**config.mk**
```make
export PLATFORM = asap7
export DESIGN_NAME = dphy_hs_byte_align
export DESIGN_NICKNAME = d
export VERILOG_FILES = /design/src/rtl/dphy_hs_byte_align.sv
export SDC_FILE = /design/constraint.sdc
export NUM_CORES = 1
export LEC_CHECK = 0
export ABC_AREA = 1
export BUFFER_PORTS_ARGS = -buffer_cell BUFx2_ASAP7_75t_R
export CORE_UTILIZATION = 61
export CORNER = TC
export DETAILED_ROUTE_END_ITERATION = 8
export GPL_TIMING_DRIVEN = 0
export PLACE_DENSITY = 0.79
export SLEW_MARGIN = 20
export SYNTH_ARGS = -nofsm -noshare
export SYNTH_HDL_FRONTEND = slang
export SYNTH_SLANG_ARGS = --single-unit
export TNS_END_PERCENT = 20
```
**constraint.sdc**
```tcl
# times in ps, capacitances in fF
create_clock -name byte_clk_i -period 360 [get_ports byte_clk_i]
set_input_delay 18 -clock byte_clk_i [delete_from_list [all_inputs] [get_ports byte_clk_i]]
set_output_delay 18 -clock byte_clk_i [all_outputs]
set_load 3 [all_outputs]
```
**src/rtl/dphy_hs_byte_align.sv**
```systemverilog
// dphy_hs_byte_align
// Byte aligner for one D-PHY HS data lane. It takes the free-running,
// arbitrarily bit-shifted byte stream from the lane deserializer, looks for the
// HS leader (8 zero bits then sync byte 8'hB8) at any of 8 bit offsets, locks
// to the first offset found and then streams aligned payload bytes.
//
// Optional feature (compile-time macro DPHY_ALIGN_SYNC_TOLERANT_EN):
//   When defined, a sync byte with exactly one bit wrong is also accepted.
//   Exact matches still take priority, and such a lock is flagged on
//   sync_corrected_o. When undefined, only exact sync bytes lock and
//   sync_corrected_o stays 0.
module dphy_hs_byte_align #(
  parameter int SEARCH_TIMEOUT = 255
) (
  input  logic       byte_clk_i,
  input  logic       rst_i,
  input  logic       enable_i,
  input  logic [7:0] byte_data_i,
  output logic [7:0] byte_data_o,
  output logic       valid_o,
  output logic       sync_found_o,
  output logic       sync_err_o,
  output logic       sync_corrected_o,
  output logic [2:0] bit_offset_o
);

  localparam int CNT_W = $clog2(SEARCH_TIMEOUT + 1);
  localparam logic [7:0] SYNC_BYTE = 8'hB8;

  typedef enum logic [1:0] {
    S_IDLE,
    S_SEARCH,
    S_LOCKED,
    S_FAIL
  } state_t;

  state_t           r_state;
  state_t           w_state_nxt;
  logic [CNT_W-1:0] r_cnt;
  logic [CNT_W-1:0] w_cnt_nxt;
  logic             w_found;
  logic             w_err;

  logic [7:0]       r_d0;
  logic [7:0]       r_d1;
  logic [7:0]       r_d2;
  logic [23:0]      w_win;

  logic             w_exact_hit;
  logic [2:0]       w_exact_k;
  logic             w_match;
  logic             w_corr;
  logic [2:0]       w_k;
  logic [4:0]       w_pay_lsb;

  // Window bits are oldest at bit 0: the oldest byte d2 sits at the bottom.
  assign w_win     = {r_d0, r_d1, r_d2};
  assign w_pay_lsb = {2'b00, bit_offset_o} + 5'd8;

  // Sliding 3-byte window; forced to all ones outside HS so a zero prefix can
  // only ever come from bits actually received in this burst.
  always_ff @(posedge byte_clk_i) begin
    if (rst_i || !enable_i) begin
      r_d0 <= 8'hFF;
      r_d1 <= 8'hFF;
      r_d2 <= 8'hFF;
    end else begin
      r_d0 <= byte_data_i;
      r_d1 <= r_d0;
      r_d2 <= r_d1;
    end
  end

  // Exact leader search; scanning downward leaves the lowest matching offset.
  always_comb begin
    w_exact_hit = 1'b0;
    w_exact_k   = 3'd0;
    for (int k = 7; k >= 0; k--) begin
      if (w_win[k +: 8] == 8'h00 && w_win[k + 8 +: 8] == SYNC_BYTE) begin
        w_exact_hit = 1'b1;
        w_exact_k   = 3'(k);
      end
    end
  end

`ifdef DPHY_ALIGN_SYNC_TOLERANT_EN
  logic       w_tol_hit;
  logic [2:0] w_tol_k;

  function automatic logic one_bit_off(input logic [7:0] b);
    return ($countones(b ^ SYNC_BYTE) == 1);
  endfunction

  // Single-bit-error sync search, used only when no exact match exists.
  always_comb begin
    w_tol_hit = 1'b0;
    w_tol_k   = 3'd0;
    for (int k = 7; k >= 0; k--) begin
      if (w_win[k +: 8] == 8'h00 && one_bit_off(w_win[k + 8 +: 8])) begin
        w_tol_hit = 1'b1;
        w_tol_k   = 3'(k);
      end
    end
  end

  assign w_match = w_exact_hit || w_tol_hit;
  assign w_k     = w_exact_hit ? w_exact_k : w_tol_k;
  assign w_corr  = !w_exact_hit && w_tol_hit;
`else
  assign w_match = w_exact_hit;
  assign w_k     = w_exact_k;
  assign w_corr  = 1'b0;
`endif

  // State and timeout counter registers.
  always_ff @(posedge byte_clk_i) begin
    if (rst_i) begin
      r_state <= S_IDLE;
      r_cnt   <= '0;
    end else begin
      r_state <= w_state_nxt;
      r_cnt   <= w_cnt_nxt;
    end
  end

  // Next state: a match beats a timeout landing on the same cycle.
  always_comb begin
    w_state_nxt = r_state;
    w_cnt_nxt   = r_cnt;
    w_found     = 1'b0;
    w_err       = 1'b0;
    if (!enable_i) begin
      w_state_nxt = S_IDLE;
    end else begin
      unique case (r_state)
        S_IDLE: begin
          w_state_nxt = S_SEARCH;
          w_cnt_nxt   = '0;
        end
        S_SEARCH: begin
          if (w_match) begin
            w_state_nxt = S_LOCKED;
            w_found     = 1'b1;
          end else if (r_cnt == CNT_W'(SEARCH_TIMEOUT)) begin
            w_state_nxt = S_FAIL;
            w_err       = 1'b1;
          end else begin
            w_cnt_nxt = r_cnt + CNT_W'(1);
          end
        end
        S_LOCKED: w_state_nxt = S_LOCKED;
        S_FAIL:   w_state_nxt = S_FAIL;
        default:  w_state_nxt = S_IDLE;
      endcase
    end
  end

  // Registered outputs: status pulses, held offset and aligned payload byte.
  always_ff @(posedge byte_clk_i) begin
    if (rst_i) begin
      byte_data_o      <= 8'h00;
      valid_o          <= 1'b0;
      sync_found_o     <= 1'b0;
      sync_err_o       <= 1'b0;
      sync_corrected_o <= 1'b0;
      bit_offset_o     <= 3'd0;
    end else begin
      sync_found_o     <= w_found;
      sync_err_o       <= w_err;
      sync_corrected_o <= w_found && w_corr;
      if (w_found) begin
        bit_offset_o <= w_k;
      end
      valid_o <= enable_i && (r_state == S_LOCKED);
      if (enable_i && (r_state == S_LOCKED)) begin
        byte_data_o <= w_win[w_pay_lsb +: 8];
      end
    end
  end

endmodule

```
==> results.py, run 1 <==
metrics = {
    "worst_hold_path": {
        "hp-class": "in -> reg",
        "hold_end": "bit_offset_o[1]",
        "whs_path_depth": 4,
        "min_from": "enable_i",
    },
    "synthesis": {
        "synthFlopType": "DFFHQNx1",
        "synth_area_leaders": "DFFHQNx1, NAND2x1, NOR2x1",
        "ys_seq_area_frac": 0.258,
        "postSynthNetCount": 474,
        "ys_async_sr_fraction": 0,
        "postSynthAreaPerCell_um2": 0.117,
        "synthCells": 463,
        "synth_cell_type_count": 37,
        "synth_common_cells": "NAND2x1, NOR2x1, DFFHQNx1",
        "yosysTopAreaCellShare": 0.258,
        "ys_ff_latch": 48,
        "synth_warnings": 1,
        "netlist_area_um2": 54.3,
        "synth_top_area_cell": "DFFHQNx1",
    },
    "placed_design": {
        "portBuffers": 24,
        "gp_congestion": 0.563,
        "dp.cells": 555,
        "dp_hpwl_um": 773,
        "post-place-ws_ps": 42.8,
        "dpl_cell_area_um2": 58.1,
    },
    "power_and_ir_drop": {
        "p_per_area_mw_per_mm2": 4470,
        "power.leakage_nw": 55.2,
        "vdd_drop_max_mv": 1.56,
    },
    "worst_setup_path": {
        "rrSetupSlack_ps": 32,
        "r2r_cells": 11,
        "worst_path_max_delay_cell": "DFFHQNx1",
        "critPathKind": "reg -> reg",
        "r2r_start": "r_d1[1]",
        "path_max_fanout": 6,
        "reg2reg_to": "bit_offset_o[0]",
        "cp_cell_sequence": "NAND2x2 > NOR2x2 > NAND2x2 > NOR2x2 > INVx1 > NAND2x1 > NOR2x2 > INVx2 > OAI21x1 > OAI21x1 > AOI21x1",
        "start_kind": "flop",
        "worstPathRequired_ps": 402,
        "cp-end-kind": "flop",
        "cp_common_cell": "NOR2x2",
        "max_stage_delay_ps": 92,
        "cp.arrival_ps": 370,
    },
    "cts": {
        "cts_made_buffers": 5,
        "clock_sinks": 48,
        "cts_resized": 0,
        "cts_max_path_buffers": 2,
        "clk_latency_ps": 58,
        "clk_pin_slew_ps": 45,
        "cts_max_level": 2,
        "cts_tree": "built",
        "clock-root-buffer": "BUFx2",
    },
    "floorplan": {
        "core_um2": 86.3,
        "io_pins": 26,
        "die_area_um2": 131,
        "die_w_um": 11.4,
        "rows": 34,
        "start_util": 0.630,
        "die_h_um": 11.4,
    },
    "layout": {
        "final_core_util": 0.694,
        "layout-drive-gt1-share": 0.316,
        "diodes": 0,
        "syn2layout_area_growth_pct": 10.2,
        "fin_area_um2": 59.9,
        "num-fill-cells": 507,
        "fin_cells": 580,
        "fin_nets": 523,
    },
    "detailed_routing": {
        "wl_per_cell_um": 1.69,
        "wl_m4_um": 59,
        "viasPerCell": 6.33,
        "drt_iter0_drc": 78,
        "ant_nets": 0,
        "drc": 0,
        "routed_wl_um": 981,
        "dr_total_vias": 3673,
        "m3_length_um": 511,
        "wl_m2_um": 396,
        "dr.pass1.iters": 3,
    },
    "global_routing": {
        "grt_pass1_wl_um": 1620,
        "grt.overflow.total": 0,
        "track_usage": 0.0940,
        "grt_max_degree": 15,
        "grt_pass1_vias": 3574,
    },
    "sta": {
        "worst_pin_slew_ps": 117,
        "fin_crit_sh": 0.912,
        "final-hold-violation-count": 0,
        "final.min_clock_period_ps": 328,
        "max_freq_mhz": 3050,
        "setup_violations": 0,
        "maxSlewHeadroom": 0.635,
        "rsz0062_at_grt": "false",
        "skew_ps": 5.99,
        "tns_ps": 0,
        "fin_ws_ps": 31.8,
        "drv_slew": 0,
    },
    "job": {
        "drv_cap": 0,
    },
    "status": {
        "outcome": "completed",
    },
}
-- layout make-up --
type,instances,area (um2),share of cell area
clock buffer,5,0.365,0.00609
inverter,58,2.86,0.0477
sequential,48,14.0,0.234
buffer,25,2.64,0.0441
multi-input combinational,331,34.8,0.581
tap,68,1.98,0.0331
tie,1,0.0437,0.000730
clock inverter,2,0.146,0.00243
timing repair buffer,42,3.06,0.0511
-- cell families (layout without fill, tap and decap cells) --
group / after synthesis / count (layout) / share of synthesized area
AOI/OAI and AO/OA: 81 / 81 / 0.167
xor gates and xnor gates: 3 / 3 / 0.00885
buffers and inverters: 83 / 132 / 0.101
DFF: 48 / 48 / 0.258
other: 1 / 1 / 0.000805
and+or+nand+nor: 247 / 247 / 0.464
-- placed cells by master, fill, tap and decap left out, types with 3 or more instances in the layout --
cell      Yosys  routed
BUFx6f       10      10
INVx1        45      45
INVx2         8       8
INVx3         1       3
OR3x1        13      13
AND2x2       32      32
AOI211x1      3       3
DFFHQNx1     48      48
INVx4         4       4
OA21x2        8       8
OAI21x1      18      18
OR2x2         3       3
NOR3x1        5       5
NOR2x2       10      10
BUFx2        11      58
AND3x1       13      13
BUFx3         3       3
AO21x1       22      22
NAND2x1      65      65
XOR2x2        3       3
AOI21x1      24      24
NOR2x1       65      65
NAND2x2      13      13
NAND3x1      20      20
-- flip-flops by register name (all words and copies together), names as in the netlist --
name,flops
valid_o,1
r_state,2
r_cnt,8
r_d2,8
byte_data_o,8
sync_found_o,1
sync_err_o,1
r_d1,8
r_d0,8
bit_offset_o,3
-- repair_timing --
action	4_1_cts	5_1_grt
hold endpoints to repair	14	0
hold buffers	18	0
endpoints found under the setup margin	0	0
setup buffers	0	0
-- worst max-delay path by stage --
stage	startpoint	endpoint	depth (start not counted)
5_1_grt	r_d1[1]	bit_offset_o[0]	11
3_5_place_dp	r_d1[1]	r_state[0]	9
6_report	r_d1[1]	bit_offset_o[0]	11
4_1_cts	r_d1[1]	bit_offset_o[0]	11
3_3_place_gp	r_d1[1]	r_state[0]	9
2_1_floorplan	r_d1[1]	r_state[0]	9
-- worst max-delay path, delay by kind of cell, from the launching register on --
family | cells | cell delay, ps
buffers and inverters | 2 | 22
and+or+nand+nor | 6 | 145
AOI/OAI and AO/OA | 3 | 49
DFF | 1 | 92
-- where the power goes --
group | switching, mW | leakage [nW] | internal (mW)
logic | 0.0221 | 44.3 | 0.0151
registers | 0.00262 | 10.4 | 0.159
clock network | 0.0519 | 0.495 | 0.0167
-- stage by stage --
step | power, mW | hold WS, ps
final | 0.267 | 8.49
after global routing | 0.275 | 4.61
after CTS | 0.268 | 6.20
after detailed placement | 0.203 | 46.9
after global placement | 0.202 | 46.6
after floorplan | 0.196 | 29.7
-- metal layers --
| layer | vias up | track usage | share of wire |
|---|---|---|---|
| M7 | - | 0 | 0 |
| M6 | 0 | 0 | 0 |
| M5 | 0 | 0.0171 | 0.014 |
| M4 | 21 | 0.0183 | 0.060 |
| M3 | 134 | 0.207 | 0.52 |
| M2 | 1960 | 0.209 | 0.40 |
| M1 | 1558 | - | - |
Power figures use the tool's default switching activity.
==> run 2: changes to the inputs <==
--- a/config.mk
+++ b/config.mk
@@ -11,7 +11,7 @@
 export CORNER = TC
 export DETAILED_ROUTE_END_ITERATION = 8
 export GPL_TIMING_DRIVEN = 0
-export PLACE_DENSITY = 0.79
+export PLACE_DENSITY_LB_ADDON = 0.12
 export SLEW_MARGIN = 20
 export SYNTH_ARGS = -nofsm -noshare
 export SYNTH_HDL_FRONTEND = slang
==> results.py, run 2 (synthesis results as in run 1) <==
metrics = {
    "status": {
        "outcome": "completed",
    },
    "floorplan": {
        "rows": 34,
        "die_w_um": 11.4,
        "die_h_um": 11.4,
        "die_area_um2": 131,
        "core_um2": 86.3,
        "io_pins": 26,
        "start_util": 0.630,
    },
    "layout": {
        "diodes": 0,
        "fin_nets": 523,
        "fin_cells": 581,
        "layout-drive-gt1-share": 0.318,
        "final_core_util": 0.700,
        "layout_common_cells": "NOR2x1, NAND2x1, BUFx2, DFFHQNx1, INVx1",
        "syn2layout_area_growth_pct": 11.1,
        "fin_area_um2": 60.4,
    },
    "global_routing": {
        "grt.overflow.total": 0,
        "grt_pass1_vias": 3665,
        "grt_pass1_wl_um": 1650,
        "grt_max_degree": 16,
        "track_usage": 0.0951,
    },
    "cts": {
        "cts_resized": 0,
        "cts_made_buffers": 5,
        "cts_max_level": 2,
        "clk_pin_slew_ps": 51,
        "clock_sinks": 48,
        "cts_max_path_buffers": 2,
        "post-cts-setup-buffers": 0,
        "clk_latency_ps": 60,
        "clock-root-buffer": "BUFx2",
        "cts_tree": "built",
    },
    "detailed_routing": {
        "ant_nets": 0,
        "dr.pass1.iters": 3,
        "wl_m4_um": 55,
        "dr_total_vias": 3721,
        "viasPerCell": 6.40,
        "drt_iter0_drc": 58,
        "routed_wl_um": 995,
        "wl_m2_um": 395,
        "wl_per_cell_um": 1.71,
        "drc": 0,
        "m3_length_um": 525,
    },
    "placed_design": {
        "gp_congestion": 0.569,
        "post-place-ws_ps": 41.1,
        "portBuffers": 24,
        "dp.cells": 555,
        "dpl_cell_area_um2": 58.1,
        "dp_hpwl_um": 770,
    },
    "sta": {
        "setup_violations": 0,
        "drv_slew": 0,
        "skew_ps": 6.70,
        "tns_ps": 0,
        "holdWs_ps": 4.24,
        "maxSlewHeadroom": 0.613,
        "max_freq_mhz": 3040,
        "final.min_clock_period_ps": 329,
        "fin_crit_sh": 0.914,
        "fin_ws_ps": 31.0,
        "rsz0062_at_grt": "false",
        "worst_pin_slew_ps": 124,
        "final-hold-violation-count": 0,
    },
    "power_and_ir_drop": {
        "p_per_area_mw_per_mm2": 5000,
        "netSwitchingFraction": 0.270,
        "p_clk_frac": 0.341,
        "p_int_uw": 220,
        "vdd_drop_max_mv": 2.15,
        "power.leakage_nw": 55.9,
        "p_total_uw": 302,
        "seqPwrFrac": 0.535,
        "power_switching_uw": 81.5,
        "pwr-share-comb": 0.124,
    },
    "worst_setup_path": {
        "cp-end-kind": "flop",
        "worstPathRequired_ps": 405,
        "critPathKind": "reg -> reg",
        "cp_cell_sequence": "NAND2x2 > NOR2x2 > NAND2x2 > NOR2x2 > INVx1 > NAND2x1 > NOR2x2 > INVx2 > OAI21x1 > OAI21x1 > AOI21x1",
        "start_kind": "flop",
        "worst_path_max_delay_cell": "DFFHQNx1",
        "path_max_fanout": 6,
        "max_stage_delay_ps": 93,
        "cp.arrival_ps": 374,
        "cp_common_cell": "NOR2x2",
        "cpLargestDelayFamily": "simple AND/OR/NAND/NOR gates",
        "critical_path_buf_inv_count": 2,
    },
    "worst_hold_path": {
        "hp-class": "in -> reg",
    },
    "job": {
        "drv_cap": 0,
    },
}
-- run 2: cell count changes in the layout (fill, tap and decap cells not counted), sizes merged --
| cell | change |
|---|---|
| BUF | +2 |
| INV | -1 |
-- run 2: repair_timing --
item,in CTS,in global routing
hold endpoints to repair,15,0
endpoints found under the setup margin,0,0
hold buffers,18,0
-- run 2: final cells by class --
cell class	instances	area, um2
tie	1	0.0437
buffer	25	2.64
fill	489	25.9
inverter	58	2.86
sequential	48	14.0
tap	68	1.98
multi-input combinational	331	34.8
timing repair buffer	42	3.06
clock inverter	1	0.102
clock buffer	7	0.875
-- run 2: path summary, 6_finish.rpt --
check / startpoint / end / slack, ps / depth (start not counted)
hold reg to reg: r_d0[7] / r_d1[7] / 45 / 1
hold / removal: enable_i / bit_offset_o[0] / 4 / 4
setup reg to reg: r_d1[1] / bit_offset_o[1] / 31 / 11
setup / recovery: r_d1[1] / bit_offset_o[1] / 31 / 11
-- run 2: per-layer routing --
| layer | global-route usage | share of wire |
|---|---|---|
| M2 | 0.211 | 0.40 |
| M3 | 0.210 | 0.53 |
| M4 | 0.0180 | 0.055 |
| M5 | 0.0177 | 0.018 |
| M6 | 0 | 0 |
| M7 | 0 | 0 |
-- run 2: power by group through the flow --
| stage | clock, mW | combinational, mW | sequential, mW |
|---|---|---|---|
| 6_report | 0.103 | 0.0373 | 0.162 |
| 5_1_grt | 0.108 | 0.0388 | 0.162 |
| 4_1_cts | 0.104 | 0.0372 | 0.162 |
| 3_5_place_dp | 0 | 0.0340 | 0.169 |
| 3_3_place_gp | 0 | 0.0337 | 0.169 |
| 2_1_floorplan | 0 | 0.0280 | 0.168 |
-- run 2: worst min-delay path, delay by kind of cell --
family,cells,cell delay [ps]
simple gates,1,18
compound gates,1,10
buf+inv,2,38
==> run 3: changes to the inputs <==
--- a/config.mk
+++ b/config.mk
@@ -6,10 +6,11 @@
 export NUM_CORES = 1
 export LEC_CHECK = 0
 export ABC_AREA = 1
-export BUFFER_PORTS_ARGS = -buffer_cell BUFx2_ASAP7_75t_R
-export CORE_UTILIZATION = 61
+export CAP_MARGIN = 10
+export CORE_UTILIZATION = 64
 export CORNER = TC
 export DETAILED_ROUTE_END_ITERATION = 8
+export DONT_BUFFER_PORTS = 1
 export GPL_TIMING_DRIVEN = 0
 export PLACE_DENSITY_LB_ADDON = 0.12
 export SLEW_MARGIN = 20
==> results.py, run 3 (synthesis results as in run 1) <==
metrics = {
    "status": {
        "outcome": "completed",
    },
    "worst_setup_path": {
        "worst_path_max_delay_cell": "DFFHQNx1",
        "worstPathRequired_ps": 401,
        "start_kind": "flop",
        "cp.arrival_ps": 367,
        "rrSetupSlack_ps": 34,
        "r2r_cells": 11,
        "cp_cell_sequence": "NAND2x2 > NOR2x2 > NAND2x2 > NOR2x2 > INVx1 > NAND2x1 > NOR2x2 > INVx2 > OAI21x1 > OAI21x1 > AOI21x1",
        "cp_common_cell": "NOR2x2",
        "r2r_start": "r_d1[1]",
        "critPathKind": "reg -> reg",
        "cp-end-kind": "flop",
        "max_stage_delay_ps": 91,
        "path_max_fanout": 6,
        "reg2reg_to": "bit_offset_o[0]",
    },
    "worst_hold_path": {
        "hp-class": "in -> reg",
        "whs_path_depth": 4,
        "min_from": "enable_i",
        "hold_end": "r_cnt[5]",
    },
    "layout": {
        "layout-drive-gt1-share": 0.300,
        "fin_nets": 511,
        "diodes": 0,
        "syn2layout_area_growth_pct": 8.50,
        "multi_input_area_um2": 34.8,
        "layout_common_cells": "NOR2x1, NAND2x1, DFFHQNx1, BUFx2, INVx1",
        "seq_area_um2": 14.0,
        "fin_cells": 566,
        "num-fill-cells": 437,
        "fin_area_um2": 59.0,
    },
    "power_and_ir_drop": {
        "power.leakage_nw": 53.9,
        "netSwitchingFraction": 0.288,
        "p_int_uw": 190,
        "p_per_area_mw_per_mm2": 4540,
        "vdd_drop_max_mv": 1.51,
        "seqPwrFrac": 0.604,
        "pwr-share-comb": 0.137,
        "power_switching_uw": 77.1,
        "p_clk_frac": 0.259,
    },
    "sta": {
        "setup_violations": 0,
        "drv_slew": 0,
        "maxSlewHeadroom": 0.631,
        "final.min_clock_period_ps": 326,
        "tns_ps": 0,
        "fin_crit_sh": 0.905,
        "skew_ps": 6.47,
        "rsz0062_at_grt": "false",
        "final-hold-violation-count": 0,
        "max_freq_mhz": 3070,
        "worst_pin_slew_ps": 118,
    },
    "placed_design": {
        "dpl_cell_area_um2": 56.3,
        "portBuffers": 0,
        "dp_hpwl_um": 744,
        "dp.cells": 529,
        "gp_congestion": 0.564,
    },
    "global_routing": {
        "grt_pass1_vias": 3648,
        "track_usage": 0.0998,
        "grt_max_degree": 15,
        "grt_pass1_wl_um": 1630,
        "grt.overflow.total": 0,
    },
    "cts": {
        "clk_latency_ps": 58,
        "clock-root-buffer": "BUFx2",
        "cts_max_level": 2,
        "cts_resized": 0,
        "hold_buffers": 29,
        "clock_sinks": 48,
        "cts_tree": "built",
        "cts_max_path_buffers": 2,
        "clk_pin_slew_ps": 46,
        "cts_made_buffers": 5,
        "post-cts-setup-buffers": 0,
    },
    "floorplan": {
        "start_util": 0.664,
        "io_pins": 26,
        "core_um2": 81.8,
        "rows": 33,
        "die_h_um": 11.2,
        "die_area_um2": 126,
        "die_w_um": 11.2,
    },
    "job": {
        "drv_cap": 0,
    },
    "detailed_routing": {
        "wl_per_cell_um": 1.71,
        "dr_total_vias": 3749,
        "dr.pass1.iters": 3,
        "viasPerCell": 6.62,
        "ant_nets": 0,
        "routed_wl_um": 967,
        "drt_iter0_drc": 57,
        "drc": 0,
    },
}
==> run 3: power groups by stage <==
stage	Sequential (mW)	Clock, mW	Combinational (mW)
floorplan	0.168	0	0.0280
global placement	0.169	0	0.0309
detailed placement	0.169	0	0.0310
CTS	0.162	0.0698	0.0361
global route	0.162	0.0738	0.0381
finish	0.162	0.0693	0.0365
==> run 3: worst max-delay path: cells and delay by family, from the launching register on <==
kind / cells / cell delay (ps)
compound gates: 3 / 49
simple gates: 6 / 143
buf+inv: 2 / 22
flops: 1 / 91
==> run 3: worst max path at each step <==
| stage | startpoint | to | slack, ps | cells past startpoint |
|---|---|---|---|---|
| 2_1_floorplan | r_d1[1] | r_state[0] | 69 | 9 |
| 3_3_place_gp | r_d1[1] | r_state[0] | 46 | 9 |
| 3_5_place_dp | r_d1[1] | r_state[0] | 43 | 9 |
| 4_1_cts | r_d1[1] | bit_offset_o[0] | 37 | 11 |
| 5_1_grt | r_d1[6] | r_cnt[2] | 23 | 11 |
| 6_report | r_d1[1] | bit_offset_o[0] | 34 | 11 |
==> run 3: layout make-up <==
class                   instances  area share
plain buffers                  25      0.0448
clock buffers                   5     0.00618
clock inverters                 2     0.00247
inverters                      58      0.0485
multi-input cells             331       0.590
flip-flops and latches         48       0.237
well taps                      66      0.0326
tie cells                       1    0.000742
repair buffers                 30      0.0371
==> run 3: stage by stage <==
step | power [mW] | setup WS [ps] | hold slack, ps | utilization
floorplan | 0.196 | 69.0 | 29.7 | -
global placement | 0.200 | 45.7 | 32.3 | 0.688
detailed placement | 0.200 | 43.5 | 31.9 | 0.688
CTS | 0.267 | 36.6 | 0.226 | 0.720
global route | 0.274 | 22.7 | 6.14 | 0.721
finish | 0.267 | 34.1 | 6.73 | 0.721
==> run 3: per-layer routing <==
metal  global-route usage  wire (um)
M3                  0.220        498
M4                 0.0210         79
M2                  0.223        372
M5                 0.0147         16
M6                      0          0
M7                      0          0
